==> src/rtl/fifo_pkg.sv <==
// Shared types and helpers for the parameterised synchronous FIFO.
package fifo_pkg;

    typedef enum logic {FIFO_STD, FIFO_FWFT} fifo_mode_t;

    function automatic bit is_pow2(input int unsigned v);
        return (v != 0) && ((v & (v - 1)) == 0);
    endfunction

endpackage

==> src/rtl/fifo_ptr_ctr.sv <==
// Enable-gated pointer counter; wraps naturally at 2**WIDTH.
module fifo_ptr_ctr #(
    parameter int unsigned WIDTH = 5
) (
    input  logic             clk,
    input  logic             rst,
    input  logic             en,
    output logic [WIDTH-1:0] value
);

    logic [WIDTH-1:0] value_q, value_d;

    always_comb begin
        value_d = value_q;
        if (en) begin
            value_d = value_q + WIDTH'(1);
        end
    end

    always_ff @(posedge clk) begin
        if (rst) begin
            value_q <= '0;
        end else begin
            value_q <= value_d;
        end
    end

    assign value = value_q;

endmodule

==> src/rtl/param_sync_fifo.sv <==
// Single-clock FIFO with registered (STD) or first-word-fall-through read,
// threshold flags and sticky overflow/underflow indicators.
module param_sync_fifo
    import fifo_pkg::*;
#(
    parameter int unsigned DATA_WIDTH = 8,
    parameter int unsigned FIFO_DEPTH = 16,
    parameter fifo_mode_t  MODE       = FIFO_STD,
    parameter int unsigned AF_THRESH  = FIFO_DEPTH - 2,
    parameter int unsigned AE_THRESH  = 1
) (
    input  logic                          clk,
    input  logic                          rst,
    input  logic                          wr_en,
    input  logic [DATA_WIDTH-1:0]         data_in,
    input  logic                          rd_en,
    input  logic                          err_clr,
    output logic [DATA_WIDTH-1:0]         data_out,
    output logic                          data_valid,
    output logic                          full,
    output logic                          empty,
    output logic                          almost_full,
    output logic                          almost_empty,
    output logic [$clog2(FIFO_DEPTH):0]   count,
    output logic                          overflow,
    output logic                          underflow
);

    localparam int unsigned AW = $clog2(FIFO_DEPTH);
    localparam int unsigned PW = AW + 1;

    if (!is_pow2(FIFO_DEPTH) || FIFO_DEPTH < 2) begin : g_bad_depth
        $error("FIFO_DEPTH must be a power of two and at least 2");
    end
    if (AF_THRESH > FIFO_DEPTH || AE_THRESH > FIFO_DEPTH) begin : g_bad_thresh
        $error("AF_THRESH and AE_THRESH must lie within 0..FIFO_DEPTH");
    end

    logic [PW-1:0]         wr_ptr, rd_ptr;
    logic [PW-1:0]         count_q, count_d;
    logic                  wr_acc, rd_acc;
    logic                  overflow_q, underflow_q;
    logic [DATA_WIDTH-1:0] mem [FIFO_DEPTH];

    // Extra pointer MSB tells a full ring from an empty one.
    assign empty = (wr_ptr == rd_ptr);
    assign full  = (wr_ptr[AW] != rd_ptr[AW]) && (wr_ptr[AW-1:0] == rd_ptr[AW-1:0]);

    assign wr_acc = wr_en & ~full;
    assign rd_acc = rd_en & ~empty;

    fifo_ptr_ctr #(.WIDTH(PW)) u_wr_ptr (
        .clk   (clk),
        .rst   (rst),
        .en    (wr_acc),
        .value (wr_ptr)
    );

    fifo_ptr_ctr #(.WIDTH(PW)) u_rd_ptr (
        .clk   (clk),
        .rst   (rst),
        .en    (rd_acc),
        .value (rd_ptr)
    );

    always_ff @(posedge clk) begin
        if (!rst && wr_acc) begin
            mem[wr_ptr[AW-1:0]] <= data_in;
        end
    end

    always_comb begin
        count_d = count_q;
        unique case ({wr_acc, rd_acc})
            2'b10:   count_d = count_q + PW'(1);
            2'b01:   count_d = count_q - PW'(1);
            default: count_d = count_q;
        endcase
    end

    always_ff @(posedge clk) begin
        if (rst) begin
            count_q     <= '0;
            overflow_q  <= 1'b0;
            underflow_q <= 1'b0;
        end else begin
            count_q <= count_d;
            // A fresh error outranks a same-cycle clear.
            if (wr_en && full) begin
                overflow_q <= 1'b1;
            end else if (err_clr) begin
                overflow_q <= 1'b0;
            end
            if (rd_en && empty) begin
                underflow_q <= 1'b1;
            end else if (err_clr) begin
                underflow_q <= 1'b0;
            end
        end
    end

    assign count        = count_q;
    assign almost_full  = (count_q >= PW'(AF_THRESH));
    assign almost_empty = (count_q <= PW'(AE_THRESH));
    assign overflow     = overflow_q;
    assign underflow    = underflow_q;

    if (MODE == FIFO_FWFT) begin : g_fwft
        assign data_out   = mem[rd_ptr[AW-1:0]];
        assign data_valid = ~empty;
    end else begin : g_std
        logic [DATA_WIDTH-1:0] dout_q;
        logic                  valid_q;

        always_ff @(posedge clk) begin
            if (rst) begin
                dout_q  <= '0;
                valid_q <= 1'b0;
            end else begin
                valid_q <= rd_acc;
                if (rd_acc) begin
                    dout_q <= mem[rd_ptr[AW-1:0]];
                end
            end
        end

        assign data_out   = dout_q;
        assign data_valid = valid_q;
    end

endmodule

==> config.mk <==
export PLATFORM = ihp-sg13g2
export DESIGN_NAME = param_sync_fifo
export DESIGN_NICKNAME = d
export VERILOG_FILES = /design/src/rtl/fifo_pkg.sv /design/src/rtl/fifo_ptr_ctr.sv /design/src/rtl/param_sync_fifo.sv
export SDC_FILE = /design/constraint.sdc
export NUM_CORES = 1
export LEC_CHECK = 0
export BUFFER_PORTS_ARGS = -buffer_cell sg13g2_buf_2
export CAP_MARGIN = 15
export CORE_ASPECT_RATIO = 2
export CORE_UTILIZATION = 50
export CTS_BUF_LIST = sg13g2_buf_4 sg13g2_buf_8
export DETAILED_ROUTE_END_ITERATION = 10
export HOLD_SLACK_MARGIN = 0.02
export PLACE_DENSITY = 0.69
export SETUP_SLACK_MARGIN = 0.1
export SLEW_MARGIN = 20
export SYNTH_ARGS = -nofsm -noshare
export SYNTH_HDL_FRONTEND = slang
export SYNTH_SLANG_ARGS = --single-unit
==> constraint.sdc <==
create_clock -name clk -period 1.6 [get_ports clk]
set_input_delay 0.16 -clock clk [delete_from_list [all_inputs] [get_ports clk]]
set_output_delay 0.16 -clock clk [all_outputs]
set_load 0.01 [all_outputs]
Yosys cells after proc, flatten, opt, wreduce, memory -nomap -nowiden

Memories as Yosys holds them, arrays and structs flattened. A register that Yosys moved wholly into a read port is not among the register bits.
Cells that the tools add are included.

Bits in registers: 18
Output and inout bits: 20
Memories: 1
RAM bits: 128
Logic and storage cells: 36

Memories:

| memory | depth | bits a word | read ports | clocked after Yosys merged registers in | wr ports | line                  | text |
|---|---|---|---|---|---|---|---|
| mem    | 16    | 8           | 1          | 1                                       | 1        | param_sync_fifo.sv:43 | `logic [DATA_WIDTH-1:0] mem [FIFO_DEPTH];` |

$add $sub $neg: 4
Eq/ne operators: 5
Bitwise operators: 4
Mux-type cells: 6
$lt $le $gt $ge: 2
Reduce and logical (&&, ||, !) cells: 8

Operators with widths:

| cell                                                                             | count |
|---|---|
| 5-bit by 1-bit adder with 5-bit output, second input constant                    | 3 |
| 5-bit case mux with 2 select lines                                               | 1 |
| 2-bit nonzero test                                                               | 3 |
| 5-bit == test                                                                    | 1 |
| 5-bit by 4-bit >= comparator with 1-bit output, second input constant            | 1 |
| 5-bit by 1-bit less-or-equal comparator with 1-bit output, second input constant | 1 |
| 1-bit two-way mux                                                                | 5 |
| 5-bit by 1-bit subtractor with 5-bit output, second input constant               | 1 |
| 4-bit == test                                                                    | 1 |
| 1-bit logical AND                                                                | 4 |
| 1-bit bitwise AND                                                                | 2 |
| 2-bit by 1-bit == test with 1-bit output, second input constant                  | 1 |
| 2-bit == test, second input constant                                             | 1 |
| 1-bit NOT                                                                        | 2 |
| 1-bit zero test                                                                  | 1 |
| 1-bit != test                                                                    | 1 |

Depth between registers and ports, before layout

Gate-level depths: netlist (run 1).

Depth after elaboration: 7
Gate-level depth with buffers: 9
Gate-level depth less buffers: 6

Hierarchy

From an unflattened synthesis (run 1), not the netlist that was laid out.

Cells, all modules: 545
Area total of the unflattened synthesis: 13618.1 µm²

By module, submodules not included:

| module          | seq. area each (µm²) | cells an instance | area each (µm²) | instances |
|---|---|---|---|---|
| param_sync_fifo | 7054.4               | 503               | 12812.5         | 1 |
| fifo_ptr_ctr    | 244.9                | 21                | 402.8           | 2 |

Least setup slack after synthesis (run 1)

OpenSTA, ideal clock, no wires.

Path type: flip-flop to flip-flop
From: register u_rd_ptr.value_q[0], in the netlist u_rd_ptr.value[0]
To: memory mem[7][0]
Period minus slack after synthesis: 1221 ps
Required time: 1478 ps
Data arrival time: 1099 ps
Stages on the path, launching flop included: 9
Slack: 379 ps
Setup time: 122 ps
Cells stage by stage: dfrbpq_1 > buf_8 > xnor2_1 > and4_1 > buf_2 > a21oi_1 > nand4_1 > buf_2 > mux2_1

Longest elaborated chain between the ends: 7

Ends and longest elaborated chain:

| element                                 | line                  | text |
|---|---|---|
| start: declaration                      | fifo_ptr_ctr.sv:11    | `logic [WIDTH-1:0] value_q, value_d;` |
| start signal: assignment                | fifo_ptr_ctr.sv:24    | `value_q <= value_d;` |
| 4-bit == test                           | param_sync_fifo.sv:47 | `assign full = (wr_ptr[AW] != rd_ptr[AW]) && (wr_ptr[AW-1:0] == rd_ptr[AW-1:0]);` |
| 1-bit logical AND                       | param_sync_fifo.sv:47 |  |
| 1-bit NOT                               | param_sync_fifo.sv:49 | `assign wr_acc = wr_en & ~full;` |
| 1-bit bitwise AND                       | param_sync_fifo.sv:49 |  |
| 1-bit logical AND                       | param_sync_fifo.sv:67 | `if (!rst && wr_acc) begin` |
| 1-bit two-way mux                       | param_sync_fifo.sv:67 |  |
| 1-bit two-way mux (implied by the code) | param_sync_fifo.sv:68 | `mem[wr_ptr[AW-1:0]] <= data_in;` |
| end: declaration                        | param_sync_fifo.sv:43 |  |

No other way between the ends.

Final worst setup path (run 1)

From: register u_wr_ptr.value_q[1], in the netlist u_wr_ptr.value[1]
To: memory mem[5][7]

Longest elaborated chain between the ends: 7

Ends and longest elaborated chain:

| element                                 | line |
|---|---|
| start: declaration                      | fifo_ptr_ctr.sv:11 |
| start signal: assignment                | fifo_ptr_ctr.sv:24 |
| 4-bit == test                           | param_sync_fifo.sv:47 |
| 1-bit logical AND                       | param_sync_fifo.sv:47 |
| 1-bit NOT                               | param_sync_fifo.sv:49 |
| 1-bit bitwise AND                       | param_sync_fifo.sv:49 |
| 1-bit logical AND                       | param_sync_fifo.sv:67 |
| 1-bit two-way mux                       | param_sync_fifo.sv:67 |
| 1-bit two-way mux (implied by the code) | param_sync_fifo.sv:68 |

Several ways; a longest one is shown, not always the timed one.

==> impl_summary.txt, run 1 <==
----------------------------------------------------
[Synthesis]
  Per-instance average area after synthesis ... 23.9 um^2
  Seq cells post-synth ... 154
  Cell count after synthesis ... 570
  Area leader, netlist ... dfrbpq_1
  Synth cell types ... 31
  Most repeated cell in the gate-level netlist after synthesis ... dfrbpq_1
  Share of the yosys chip area belonging to registers ... 0.555
  Leading cell types by count after synthesis ... dfrbpq_1, mux2_1, buf_1
  Most frequently used flop master after synthesis ... dfrbpq_1
  Yosys warns ... 1
  Fraction of synthesized cell area taken by the top area cell type ... 0.555
  Leading cell types by total area after synthesis ... dfrbpq_1, mux2_1, mux4_1
  Syn Std Cell Area ... 13600 um^2

[Floorplanning]
  Die span in x ... 152 um
  Initial Util ... 0.508
  Overall die height ... 268 um
  Die Area ... 40700 um^2
  Number of top-level pins ... 33
  N_taps ... 0
  Floorplan Core Area ... 26800 um^2
  Number of rows in the core area ... 61

[Layout]
  Final net count ... 841
  Post-layout instance area ... 16300 um^2
  Synth-to-layout area growth ... 19.8%
  ANT cells ... 0
  Fraction of final layout cells sized beyond drive strength 1 ... 0.139
  End-of-flow core utilization ... 0.608

[Clock network]
  TritonCTS clock tree ... built
  Count of hold buffers inserted by post-cts repair ... 0
  Maximum clock path buffer count ... 3
  CTS Buf Count ... 49
  Reg clk slew, reported paths ... 30 ps
  CTS Sinks ... 154
  Clock latency reported for the late side of the worst-skew pair ... 310 ps
  Deepest level of the CTS H-tree ... 5
  Buffer type at the clock tree root ... buf_8

[Drt]
  First-pass detailed-route iteration total ... 4
  Number of antenna-violating nets in the routed design ... 0
  Vias after detailed routing ... 5140
  Aggregate routed wire length ... 25.3 mm
  DRC Markers ... 0
  Routed wirelength normalized by instance count ... 30.5 um
  Average vias per placed instance ... 6.18
  Initial DRC count ... 331

[Worst setup path]
  Start-to-end type of the worst setup path ... reg -> reg
  Count of cells along the worst register-to-register path ... 6
  Element type at the critical path start ... register
  Sequence of cells on the critical path ... xnor2_1, nand4_1, buf_1, o21ai_1, nor2_1, mux2_1
  Maximum fanout encountered on the critical timing path ... 8
  CP endpoint kind ... register
  Cell with the largest stage delay on the worst path ... nor2_1
  FF-to-FF Start ... u_wr_ptr.value[1]
  Data required time at the worst endpoint ... 1780 ps
  CP endpoint ... mem[5][7]
  Max incr delay on CP ... 480 ps
  Startpoint of the most critical setup path ... u_wr_ptr.value[1]
  Worst reg-to-reg setup slack ... 120 ps
  Crit path DAT ... 1660 ps
  Endpoint of the worst-slack reg-to-reg timing path ... mem[5][7]

[GRT]
  Wire length of the first global-routing pass ... 39.3 mm
  GR Overflow Total ... 0
  Pin count of the biggest net entering global routing ... 17
  Number of antenna violations at the first check in global routing ... 0
  Number of global-route vias before repair ... 5358
  Global-route usage over all layers ... 0.0861

[STA]
  Max-Slew Margin vs Limit ... 0.771
  Final setup vio count ... 0
  Max-slew violation total from the final report ... 0
  Worst setup skew after layout ... 11.5 ps
  Setup repair after global routing missed its margin ... true
  Number of max-fanout violations in the final report ... 1
  Setup TNS Final ... 0 ps
  Count of final hold-check violations ... 0
  Portion of the clock cycle consumed by the worst path in the final layout ... 0.927
  Minimum setup slack in the final design ... 117 ps
  Highest achievable clock rate ... 674 MHz
  Slew of the pin with the lowest slew margin ... 574 ps
  Final min period ... 1480 ps

[Pwr]
  Maximum vdd ir drop ... 0.00938 V
  Static Leak ... 762 nW
  PD cells ... 660 nW/um^2

[Outcome]
  Failing checks ... fanout limit
  Outcome ... finished with violations

[Placed design]
  HPWL after DPL ... 19.1 mm
  Worst setup timing slack at the placement stage ... 72.8 ps
  Count of buffers inserted at the top-level ports ... 32
  Area post-placement ... 15000 um^2
  Final GP Congestion ... 0.489

[Hold path]
  Class of the tightest hold or removal check ... in -> reg

[Job]
  Max-cap violation count ... 0

----------------------------------------------------
## flip-flops by register name, indices dropped and copies added, names as in the netlist
| signal | cells |
|---|---|
| overflow | 1 |
| u_wr_ptr.value | 5 |
| count | 5 |
| data_out | 8 |
| data_valid | 1 |
| underflow | 1 |
| mem | 128 |
| u_rd_ptr.value | 5 |
## metrics by stage
stage | std cells | total power, mW | hold slack [ps]
after CTS | 825 | 10.7 | 35.4
after global placement | 767 | 7.27 | 291
final | 832 | 10.8 | 54.4
after global routing | 832 | 11.1 | 24.7
after floorplan | 723 | 6.96 | 299
after detailed placement | 767 | 7.31 | 305
## metal layers
| layer | wire length [um] | global-route usage | up-vias |
|---|---|---|---|
| Metal4 | 758 | 0.00312 | 0 |
| Metal2 | 15300 | 0.250 | 2435 |
| Metal1 | - | - | 2584 |
| Metal3 | 9280 | 0.109 | 121 |
| Metal5 | 0 | 0 | - |
## timing repair
action / 4_1_cts / 5_1_grt
pin swaps: 2 / 6
gates cloned: 0 / 0
endpoints found under the setup margin: 53 / 84
resized for setup: 3 / 18
setup buffers: 3 / 7
## where the power goes
group          total [mW]  internal (mW)  switching [mW]
clock network        3.43           2.25            1.18
registers            5.87           5.71           0.155
logic                1.45          0.843           0.610
total                10.8           8.81            1.95
## worst min-delay path by stage
stage	startpoint	end	slack (ps)	cells past startpoint
4_1_cts	data_in[4]	mem[11][4]	40	2
2_1_floorplan	mem[1][0]	mem[1][0]	300	1
6_report	data_in[4]	mem[11][4]	50	2
3_3_place_gp	data_out[5]	data_out[5]	290	2
5_1_grt	data_in[4]	mem[11][4]	20	2
3_5_place_dp	data_out[5]	data_out[5]	300	2
## layout make-up
| cell class | count | area [um^2] |
|---|---|---|
| Timing Repair Buffer | 118 | 1010 |
| Fill cell | 1291 | 10500 |
| Sequential cell | 154 | 7560 |
| Clock inverter | 6 | 32.7 |
| Clock buffer | 49 | 1160 |
| Multi-Input combinational cell | 339 | 5360 |
| Tie cell | 154 | 1120 |
| Inverter | 12 | 65.3 |
## critical path: cells and delay by family, from the launching register on
family,cells,cell delay (ps)
AND/OR/NAND/NOR,2,570
multiplexers,1,270
flip-flops,1,210
XOR/XNOR,1,110
AO/OA/AOI/OAI,1,110
buffers and inverters,1,90
## cells by family (layout without fill, tap and decap cells)
logic type / after synthesis / after routing / share of synthesized area
buf+inv: 76 / 185 / 0.0520
compound gates: 61 / 61 / 0.0466
xor+xnor: 10 / 10 / 0.0107
mux: 165 / 165 / 0.267
flops: 154 / 154 / 0.555
other cells: 1 / 154 / 0.000534
simple gates: 103 / 103 / 0.0686
## cell usage in the layout (no fill, tap or decap), types with 3 or more instances in the layout
master      n
tiehi     154
dfrbpq_1  148
mux2_1    133
buf_1      63
buf_8      49
buf_2      46
mux4_1     32
nor2_1     22
a21oi_1    22
a22oi_1    19
inv_1      18
nand2_1    15
nand3_1    11
a21o_1     10
xnor2_1     9
nand4_1     9
buf_4       9
nand2b_1    8
nor2b_1     8
nor4_1      7
o21ai_1     7
nor3_1      6
dfrbpq_2    6
nor2_2      4
and3_1      3
Power figures use the tool's default switching activity.
==> run 2, diff against run 1 <==
--- a/config.mk
+++ b/config.mk
@@ -5,9 +5,11 @@
 export SDC_FILE = /design/constraint.sdc
 export NUM_CORES = 1
 export LEC_CHECK = 0
+export ABC_AREA = 1
 export BUFFER_PORTS_ARGS = -buffer_cell sg13g2_buf_2
 export CAP_MARGIN = 15
 export CORE_ASPECT_RATIO = 2
+export CORE_MARGIN = 20
 export CORE_UTILIZATION = 50
 export CTS_BUF_LIST = sg13g2_buf_4 sg13g2_buf_8
 export DETAILED_ROUTE_END_ITERATION = 10
==> run 2 against run 1 <==
The run still ends with fanout limit unresolved. Design area decreased by 0.57%. Fmax increased by 4.5%. Clock power barely moved. Count of clock-buffer cells in the layout stayed put. Non-clock buffer count is 12 higher. Total power decreased by 7.6%. First-iteration DRC count rose by 12%. Clock skew down 1.0 ps. Synthesized area decreased by 2.3%. Global-route usage down 0.073 points. Flip-flop and latch count is the same. Critical endpoint is now mem[2][7]. Largest cell class unchanged.
==> impl_summary.txt, run 2 <==
----------------------------------------------------
[STA]
  Final setup vio count ... 0 (unchanged)
  Setup TNS Final ... 0 ps (unchanged)
  Slew of the pin with the lowest slew margin ... 288 ps (was 574 ps)
  Portion of the clock cycle consumed by the worst path in the final layout ... 0.887 (was 0.927)
  Minimum setup slack in the final design ... 181 ps (was 117 ps)
  Setup repair after global routing missed its margin ... true (unchanged)
  Max-slew violation total from the final report ... 0 (unchanged)
  Count of final hold-check violations ... 0 (unchanged)
  Worst hold slack after final layout ... 66.7 ps (was 54.4 ps)
  Final min period ... 1420 ps (was 1480 ps)
  Worst setup skew after layout ... 10.5 ps (was 11.5 ps)
  Max-Slew Margin vs Limit ... 0.885 (was 0.771)
  Highest achievable clock rate ... 705 MHz (was 674 MHz)
  Number of max-fanout violations in the final report ... 1 (unchanged)

[Worst setup path]
  Startpoint of the most critical setup path ... u_wr_ptr.value[0] (was u_wr_ptr.value[1])
  Cell type with the highest occurrence count on the critical path ... nand2_2
  Start-to-end type of the worst setup path ... reg -> reg (unchanged)
  Sequence of cells on the critical path ... xnor2_1, nand2_2, nor3_2, nor2b_2, nand2_2, nor3_2, buf_2, nand2_2, buf_2, o21ai_1 (was xnor2_1, nand4_1, buf_1, o21ai_1, nor2_1, mux2_1)
  CP endpoint kind ... register (unchanged)
  Max incr delay on CP ... 220 ps (was 480 ps)
  Maximum fanout encountered on the critical timing path ... 6 (was 8)
  Data required time at the worst endpoint ... 1760 ps (was 1780 ps)
  Element type at the critical path start ... register (unchanged)
  FF-to-FF Start ... u_wr_ptr.value[0] (was u_wr_ptr.value[1])
  Cell with the largest stage delay on the worst path ... dfrbpq_1 (was nor2_1)
  Crit path DAT ... 1580 ps (was 1660 ps)

[Synthesis]
  Syn Std Cell Area ... 13300 um^2 (was 13600 um^2)
  Per-instance average area after synthesis ... 16.5 um^2 (was 23.9 um^2)
  Yosys warns ... 1 (unchanged)
  Synth cell types ... 27 (was 31)
  Area leader, netlist ... dfrbpq_1 (unchanged)
  Cell count after synthesis ... 806 (was 570)
  Fraction of synthesized cell area taken by the top area cell type ... 0.568 (was 0.555)
  Most repeated cell in the gate-level netlist after synthesis ... nand2_1 (was dfrbpq_1)
  Share of the yosys chip area belonging to registers ... 0.568 (was 0.555)
  Seq cells post-synth ... 154 (unchanged)
  Leading cell types by total area after synthesis ... dfrbpq_1, o21ai_1, nand2_1 (was dfrbpq_1, mux2_1, mux4_1)
  Most frequently used flop master after synthesis ... dfrbpq_1 (unchanged)
  Leading cell types by count after synthesis ... nand2_1, o21ai_1, dfrbpq_1 (was dfrbpq_1, mux2_1, buf_1)

[Pwr]
  Maximum vdd ir drop ... 0.00654 V (was 0.00938 V)
  Part of the power in registers ... 0.572 (was 0.546)
  Tot Pwr ... 9.93 mW (was 10.8 mW)
  Cell internal pwr ... 8.14 mW (was 8.81 mW)
  Combinational share of power ... 0.081 (was 0.135)
  Switching part of the total power ... 0.180 (was 0.181)
  Static Leak ... 689 nW (was 762 nW)
  Portion of total power attributed to the clock network ... 0.347 (was 0.319)
  Sw Pwr ... 1.79 mW (was 1.95 mW)
  PD cells ... 613 nW/um^2 (was 660 nW/um^2)

[Placed design]
  HPWL after DPL ... 19.7 mm (was 19.1 mm)
  Area post-placement ... 14800 um^2 (was 15000 um^2)
  Count of buffers inserted at the top-level ports ... 32 (unchanged)
  Final GP Congestion ... 0.490 (was 0.489)
  Post-placement cell count ... 1024 (was 767)
  Worst setup timing slack at the placement stage ... 120 ps (was 72.8 ps)

[Clock network]
  Deepest level of the CTS H-tree ... 5 (unchanged)
  Buffer type at the clock tree root ... buf_8 (unchanged)
  CTS Sinks ... 154 (unchanged)
  Clock latency reported for the late side of the worst-skew pair ... 310 ps (about the same)
  Reg clk slew, reported paths ... 30 ps (about the same)
  Maximum clock path buffer count ... 3 (unchanged)
  TritonCTS clock tree ... built (unchanged)
  CTS Buf Count ... 49 (unchanged)

[Layout]
  Most common library cell in the layout ignoring fill and taps ... nand2_1 (was tiehi)
  ANT cells ... 0 (unchanged)
  Most frequent cells in the layout ... nand2_1, o21ai_1, tiehi (was tiehi, dfrbpq_1, mux2_1)
  End-of-flow core utilization ... 0.623 (was 0.608)
  Post-layout instance area ... 16200 um^2 (was 16300 um^2)
  Non-filler cells in the finished layout ... 1090 (was 832)
  Max FFs per register ... 128 (unchanged)
  Fraction of final layout cells sized beyond drive strength 1 ... 0.143 (was 0.139)
  Synth-to-layout area growth ... 21.9% (was 19.8%)
  Final net count ... 1099 (was 841)
  Filler cell count ... 1399 (was 1291)

[Drt]
  Routed wirelength normalized by instance count ... 23.7 um (was 30.5 um)
  Wire length the detailed router placed on Metal2 ... 15.1 mm (was 15.3 mm)
  Average vias per placed instance ... 5.74 (was 6.18)
  Initial DRC count ... 372 (was 331)
  DRC Markers ... 0 (unchanged)
  Number of antenna-violating nets in the routed design ... 0 (unchanged)
  Aggregate routed wire length ... 25.8 mm (was 25.3 mm)
  First-pass detailed-route iteration total ... 4 (unchanged)
  Wire length on Metal4 ... 911 um (was 758 um)
  Metal3 Routed Length ... 9.72 mm (was 9.28 mm)
  Vias after detailed routing ... 6255 (was 5140)

[GRT]
  Pin count of the biggest net entering global routing ... 17 (unchanged)
  Number of antenna violations at the first check in global routing ... 0 (unchanged)
  GR Overflow Total ... 0 (unchanged)
  Number of global-route vias before repair ... 6186 (was 5358)
  Global-route usage over all layers ... 0.0854 (was 0.0861)
  Wire length of the first global-routing pass ... 40.3 mm (was 39.3 mm)

[Outcome]
  Failing checks ... fanout limit (unchanged)
  Outcome ... finished with violations (unchanged)

[Floorplanning]
  Number of top-level pins ... 33 (unchanged)
  Floorplan Core Area ... 26000 um^2 (was 26800 um^2)
  Initial Util ... 0.511 (was 0.508)
  Die span in x ... 155 um (was 152 um)
  N_taps ... 0 (unchanged)
  Overall die height ... 271 um (was 268 um)
  Die Area ... 42000 um^2 (was 40700 um^2)
  Number of rows in the core area ... 60 (was 61)

[Hold path]
  Launch point of the worst hold path ... data_in[5] (was data_in[4])
  Class of the tightest hold or removal check ... in -> reg (unchanged)

[Job]
  Max-cap violation count ... 0 (unchanged)

----------------------------------------------------
## run 2: cell count changes after synthesis, sizes merged, moves of 10 or more
cell    change
nand3      +46
o21ai     +154
buf        -10
nand2     +172
mux2      -133
a21oi      +10
inv        +17
nand2b     +35
mux4       -32
## run 2: worst max-delay path: cells and delay by family, from the launching register on
family | cells | cell delay, ps
simple gates | 6 | 530
buf+inv | 2 | 280
flops | 1 | 220
xor+xnor | 1 | 130
compound gates | 1 | 110
## run 2: kinds of logic (layout without fill, tap and decap cells)
logic type / count (synthesis) / count (layout) / share of synthesized area
and+or+nand+nor: 346 / 346 / 0.216
AOI/OAI and AO/OA: 217 / 217 / 0.154
DFF: 154 / 154 / 0.568
buffers and inverters: 83 / 214 / 0.0558
xor gates and xnor gates: 5 / 5 / 0.00546
other: 1 / 154 / 0.000546
## run 2: worst paths after layout
kind | end | slack [ps] | cells after the start
setup / recovery | mem[2][7] | 180 | 10
hold / removal | mem[2][5] | 70 | 3
setup reg to reg | mem[2][7] | 180 | 10
hold reg to reg | mem[9][5] | 280 | 2
## run 2: power by group through the flow
stage	combinational, mW	clock, mW	sequential, mW
floorplan	0.523	0	5.70
global placement	0.766	0	5.72
detailed placement	0.779	0	5.73
CTS	0.786	3.47	5.69
global route	0.904	3.63	5.70
finish	0.800	3.45	5.68
## run 2: cell type report
class / count / area [um^2] / share of cell area
flip-flops and latches: 154 / 7550 / 0.466
multi-input cells: 568 / 5010 / 0.309
repair buffers: 130 / 1170 / 0.0724
clock buffers: 49 / 1160 / 0.0713
tie cells: 154 / 1120 / 0.0690
inverters: 29 / 160 / 0.00986
clock inverters: 6 / 32.7 / 0.00202
## run 2: routing by layer
| metal | up-vias | global-route usage | share of wire |
|---|---|---|---|
| Metal1 | 3263 | - | - |
| Metal2 | 2850 | 0.239 | 0.59 |
| Metal3 | 138 | 0.116 | 0.38 |
| Metal4 | 4 | 0.000871 | 0.035 |
| Metal5 | - | 0 | 0.0011 |
## run 2: what timing repair did
| item | 4_1_cts | 5_1_grt |
|---|---|---|
| resized for setup | 0 | 28 |
| pin swaps | 1 | 5 |
| endpoints found under the setup margin | 1 | 122 |
| endpoints found under the hold margin | 2 | 0 |
| gates cloned | 0 | 0 |
| setup buffers | 1 | 9 |
| hold buffers | 1 | 0 |
==> run 3, diff against run 2 <==
--- a/config.mk
+++ b/config.mk
@@ -14,7 +14,7 @@
 export CTS_BUF_LIST = sg13g2_buf_4 sg13g2_buf_8
 export DETAILED_ROUTE_END_ITERATION = 10
 export HOLD_SLACK_MARGIN = 0.02
-export PLACE_DENSITY = 0.69
+export PLACE_DENSITY_LB_ADDON = 0.3
 export SETUP_SLACK_MARGIN = 0.1
 export SLEW_MARGIN = 20
 export SYNTH_ARGS = -nofsm -noshare
==> run 3 against run 2 <==
The flow still finishes with violations (fanout limit). Design area is 0.13% lower. Register-to-register slack hardly changed. First-iteration DRC count is 15% higher. Worst hold slack better by 10 ps. Critical endpoint is now mem[0][1]. Largest cell class unchanged. Highest routed layer is now Metal4.
==> impl_summary.txt, run 3 (synthesis gave the netlist of run 2 again) <==
----------------------------------------------------
[STA]
  Max-slew violation total from the final report ... 0 (unchanged)
  Count of final hold-check violations ... 0 (unchanged)
  Setup repair after global routing missed its margin ... true (unchanged)
  Final min period ... 1420 ps (about the same)
  Worst setup skew after layout ... 8.63 ps (was 10.5 ps)
  Highest achievable clock rate ... 706 MHz (was 705 MHz)
  Slew of the pin with the lowest slew margin ... 304 ps (was 288 ps)
  Minimum setup slack in the final design ... 184 ps (was 181 ps)
  Max-Slew Margin vs Limit ... 0.879 (was 0.885)
  Number of max-fanout violations in the final report ... 1 (unchanged)
  Setup TNS Final ... 0 ps (unchanged)
  Final setup vio count ... 0 (unchanged)
  Portion of the clock cycle consumed by the worst path in the final layout ... 0.885 (was 0.887)

[Clock network]
  Buffer type at the clock tree root ... buf_8 (unchanged)
  CTS Sinks ... 154 (unchanged)
  Count of hold buffers inserted by post-cts repair ... 0 (was 1)
  CTS Buf Count ... 49 (unchanged)
  TritonCTS clock tree ... built (unchanged)
  Deepest level of the CTS H-tree ... 5 (unchanged)
  Reg clk slew, reported paths ... 30 ps (about the same)
  Clock latency reported for the late side of the worst-skew pair ... 300 ps (was 310 ps)
  Maximum clock path buffer count ... 3 (unchanged)

[Placed design]
  Worst setup timing slack at the placement stage ... 118 ps (was 120 ps)
  HPWL after DPL ... 19.9 mm (was 19.7 mm)
  Area post-placement ... 14800 um^2 (about the same)
  Final GP Congestion ... 0.481 (was 0.490)
  Count of buffers inserted at the top-level ports ... 32 (unchanged)

[Worst setup path]
  Start-to-end type of the worst setup path ... reg -> reg (unchanged)
  Sequence of cells on the critical path ... xnor2_1, nand2_2, nor3_2, nor2b_2, nand2_2, nor3_2, buf_2, nand2_2, buf_2, o21ai_1 (unchanged)
  Cell with the largest stage delay on the worst path ... dfrbpq_1 (unchanged)
  Element type at the critical path start ... register (unchanged)
  Max incr delay on CP ... 230 ps (was 220 ps)
  Data required time at the worst endpoint ... 1760 ps (about the same)
  Cell type with the highest occurrence count on the critical path ... nand2_2 (unchanged)
  Maximum fanout encountered on the critical timing path ... 8 (was 6)
  CP endpoint kind ... register (unchanged)
  Crit path DAT ... 1570 ps (was 1580 ps)

[Layout]
  Post-layout instance area ... 16200 um^2 (about the same)
  End-of-flow core utilization ... 0.622 (was 0.623)
  Fraction of final layout cells sized beyond drive strength 1 ... 0.149 (was 0.143)
  Final net count ... 1097 (was 1099)
  Most frequent cells in the layout ... nand2_1, o21ai_1, tiehi (unchanged)
  ANT cells ... 0 (unchanged)
  Most common library cell in the layout ignoring fill and taps ... nand2_1 (unchanged)
  Max FFs per register ... 128 (unchanged)
  Synth-to-layout area growth ... 21.7% (was 21.9%)

[GRT]
  Pin count of the biggest net entering global routing ... 17 (unchanged)
  Global-route usage over all layers ... 0.0867 (was 0.0854)
  Number of global-route vias before repair ... 6030 (was 6186)
  Wire length of the first global-routing pass ... 40.7 mm (was 40.3 mm)
  Number of antenna violations at the first check in global routing ... 0 (unchanged)
  GR Overflow Total ... 0 (unchanged)

[Outcome]
  Outcome ... finished with violations (unchanged)
  Failing checks ... fanout limit (unchanged)

[Floorplanning]
  N_taps ... 0 (unchanged)
  Die Area ... 42000 um^2 (unchanged)
  Number of top-level pins ... 33 (unchanged)
  Initial Util ... 0.511 (unchanged)
  Floorplan Core Area ... 26000 um^2 (unchanged)
  Die span in x ... 155 um (unchanged)
  Overall die height ... 271 um (unchanged)
  Number of rows in the core area ... 60 (unchanged)

[Drt]
  Average vias per placed instance ... 5.71 (was 5.74)
  Aggregate routed wire length ... 26.2 mm (was 25.8 mm)
  Vias after detailed routing ... 6210 (was 6255)
  Initial DRC count ... 428 (was 372)
  Routed wirelength normalized by instance count ... 24.1 um (was 23.7 um)
  Number of antenna-violating nets in the routed design ... 0 (unchanged)
  DRC Markers ... 0 (unchanged)
  First-pass detailed-route iteration total ... 5 (was 4)

[Pwr]
  Static Leak ... 696 nW (was 689 nW)
  Maximum vdd ir drop ... 0.00886 V (was 0.00654 V)
  PD cells ... 613 nW/um^2 (about the same)

[Job]
  Max-cap violation count ... 0 (unchanged)

[Hold path]
  Class of the tightest hold or removal check ... in -> reg (unchanged)

----------------------------------------------------
==> run 3: cell count changes in the layout (fill, tap and decap cells not counted) <==
cell / delta
dfrbpq_1: +1
dfrbpq_2: -1
inv_1: -1
dlygate4sd3_1: -1
buf_1: -7
buf_4: +1
buf_8: -1
buf_2: +6
inv_2: +1
==> run 3: layer usage <==
layer   global-route usage  up-vias  routed length [um]
Metal1                   -     3251                   -
Metal2               0.250     2796               15300
Metal3               0.113      163                9580
Metal4                   0        0                1320
Metal5                   0        -                   0
==> run 3: path summary, 6_finish.rpt <==
path / startpoint / to / slack [ps] / cells after the start
min: rd_en / underflow / 80 / 3
min reg2reg: mem[12][2] / mem[12][2] / 280 / 2
max: u_wr_ptr.value[2] / mem[0][1] / 180 / 10
max reg2reg: u_wr_ptr.value[2] / mem[0][1] / 180 / 10
==> run 3: repair_timing <==
| action | CTS | global route |
|---|---|---|
| pin swaps | 2 | 7 |
| cloned | 0 | 0 |
| endpoints found under the setup margin | 5 | 133 |
| setup buffers | 1 | 5 |
| gates resized for setup | 2 | 40 |
| hold endpoints to repair | 0 | 0 |
==> run 3: power by group <==
part	internal, mW	total [mW]	switching, mW
Clock	2.25	3.44	1.19
Sequential	5.58	5.69	0.110
Combinational	0.304	0.788	0.484
==> run 3: area by class of cell <==
| class | count | area, um^2 |
|---|---|---|
| repair buffers | 128 | 1150 |
| fillers | 1372 | 9840 |
| multi-input cells | 568 | 5010 |
| inverters | 29 | 161 |
| flip-flops and latches | 154 | 7550 |
| clock inverters | 6 | 32.7 |
| tie cells | 154 | 1120 |
| clock buffers | 49 | 1160 |
==> run 3: stage by stage <==
stage | total power, mW | cells | hold slack [ps]
global route | 10.2 | 1088 | 54.4
global placement | 6.48 | 1027 | 275
finish | 9.92 | 1088 | 76.8
floorplan | 6.22 | 959 | 266
detailed placement | 6.49 | 1027 | 279
CTS | 9.91 | 1083 | 54.5
==> run 3: worst max-delay path: cells and delay by family, from the launching register on <==
kind | cells | cell delay (ps)
AO/OA/AOI/OAI | 1 | 110
XOR/XNOR | 1 | 130
buffers and inverters | 2 | 270
flip-flops | 1 | 230
AND/OR/NAND/NOR | 6 | 530
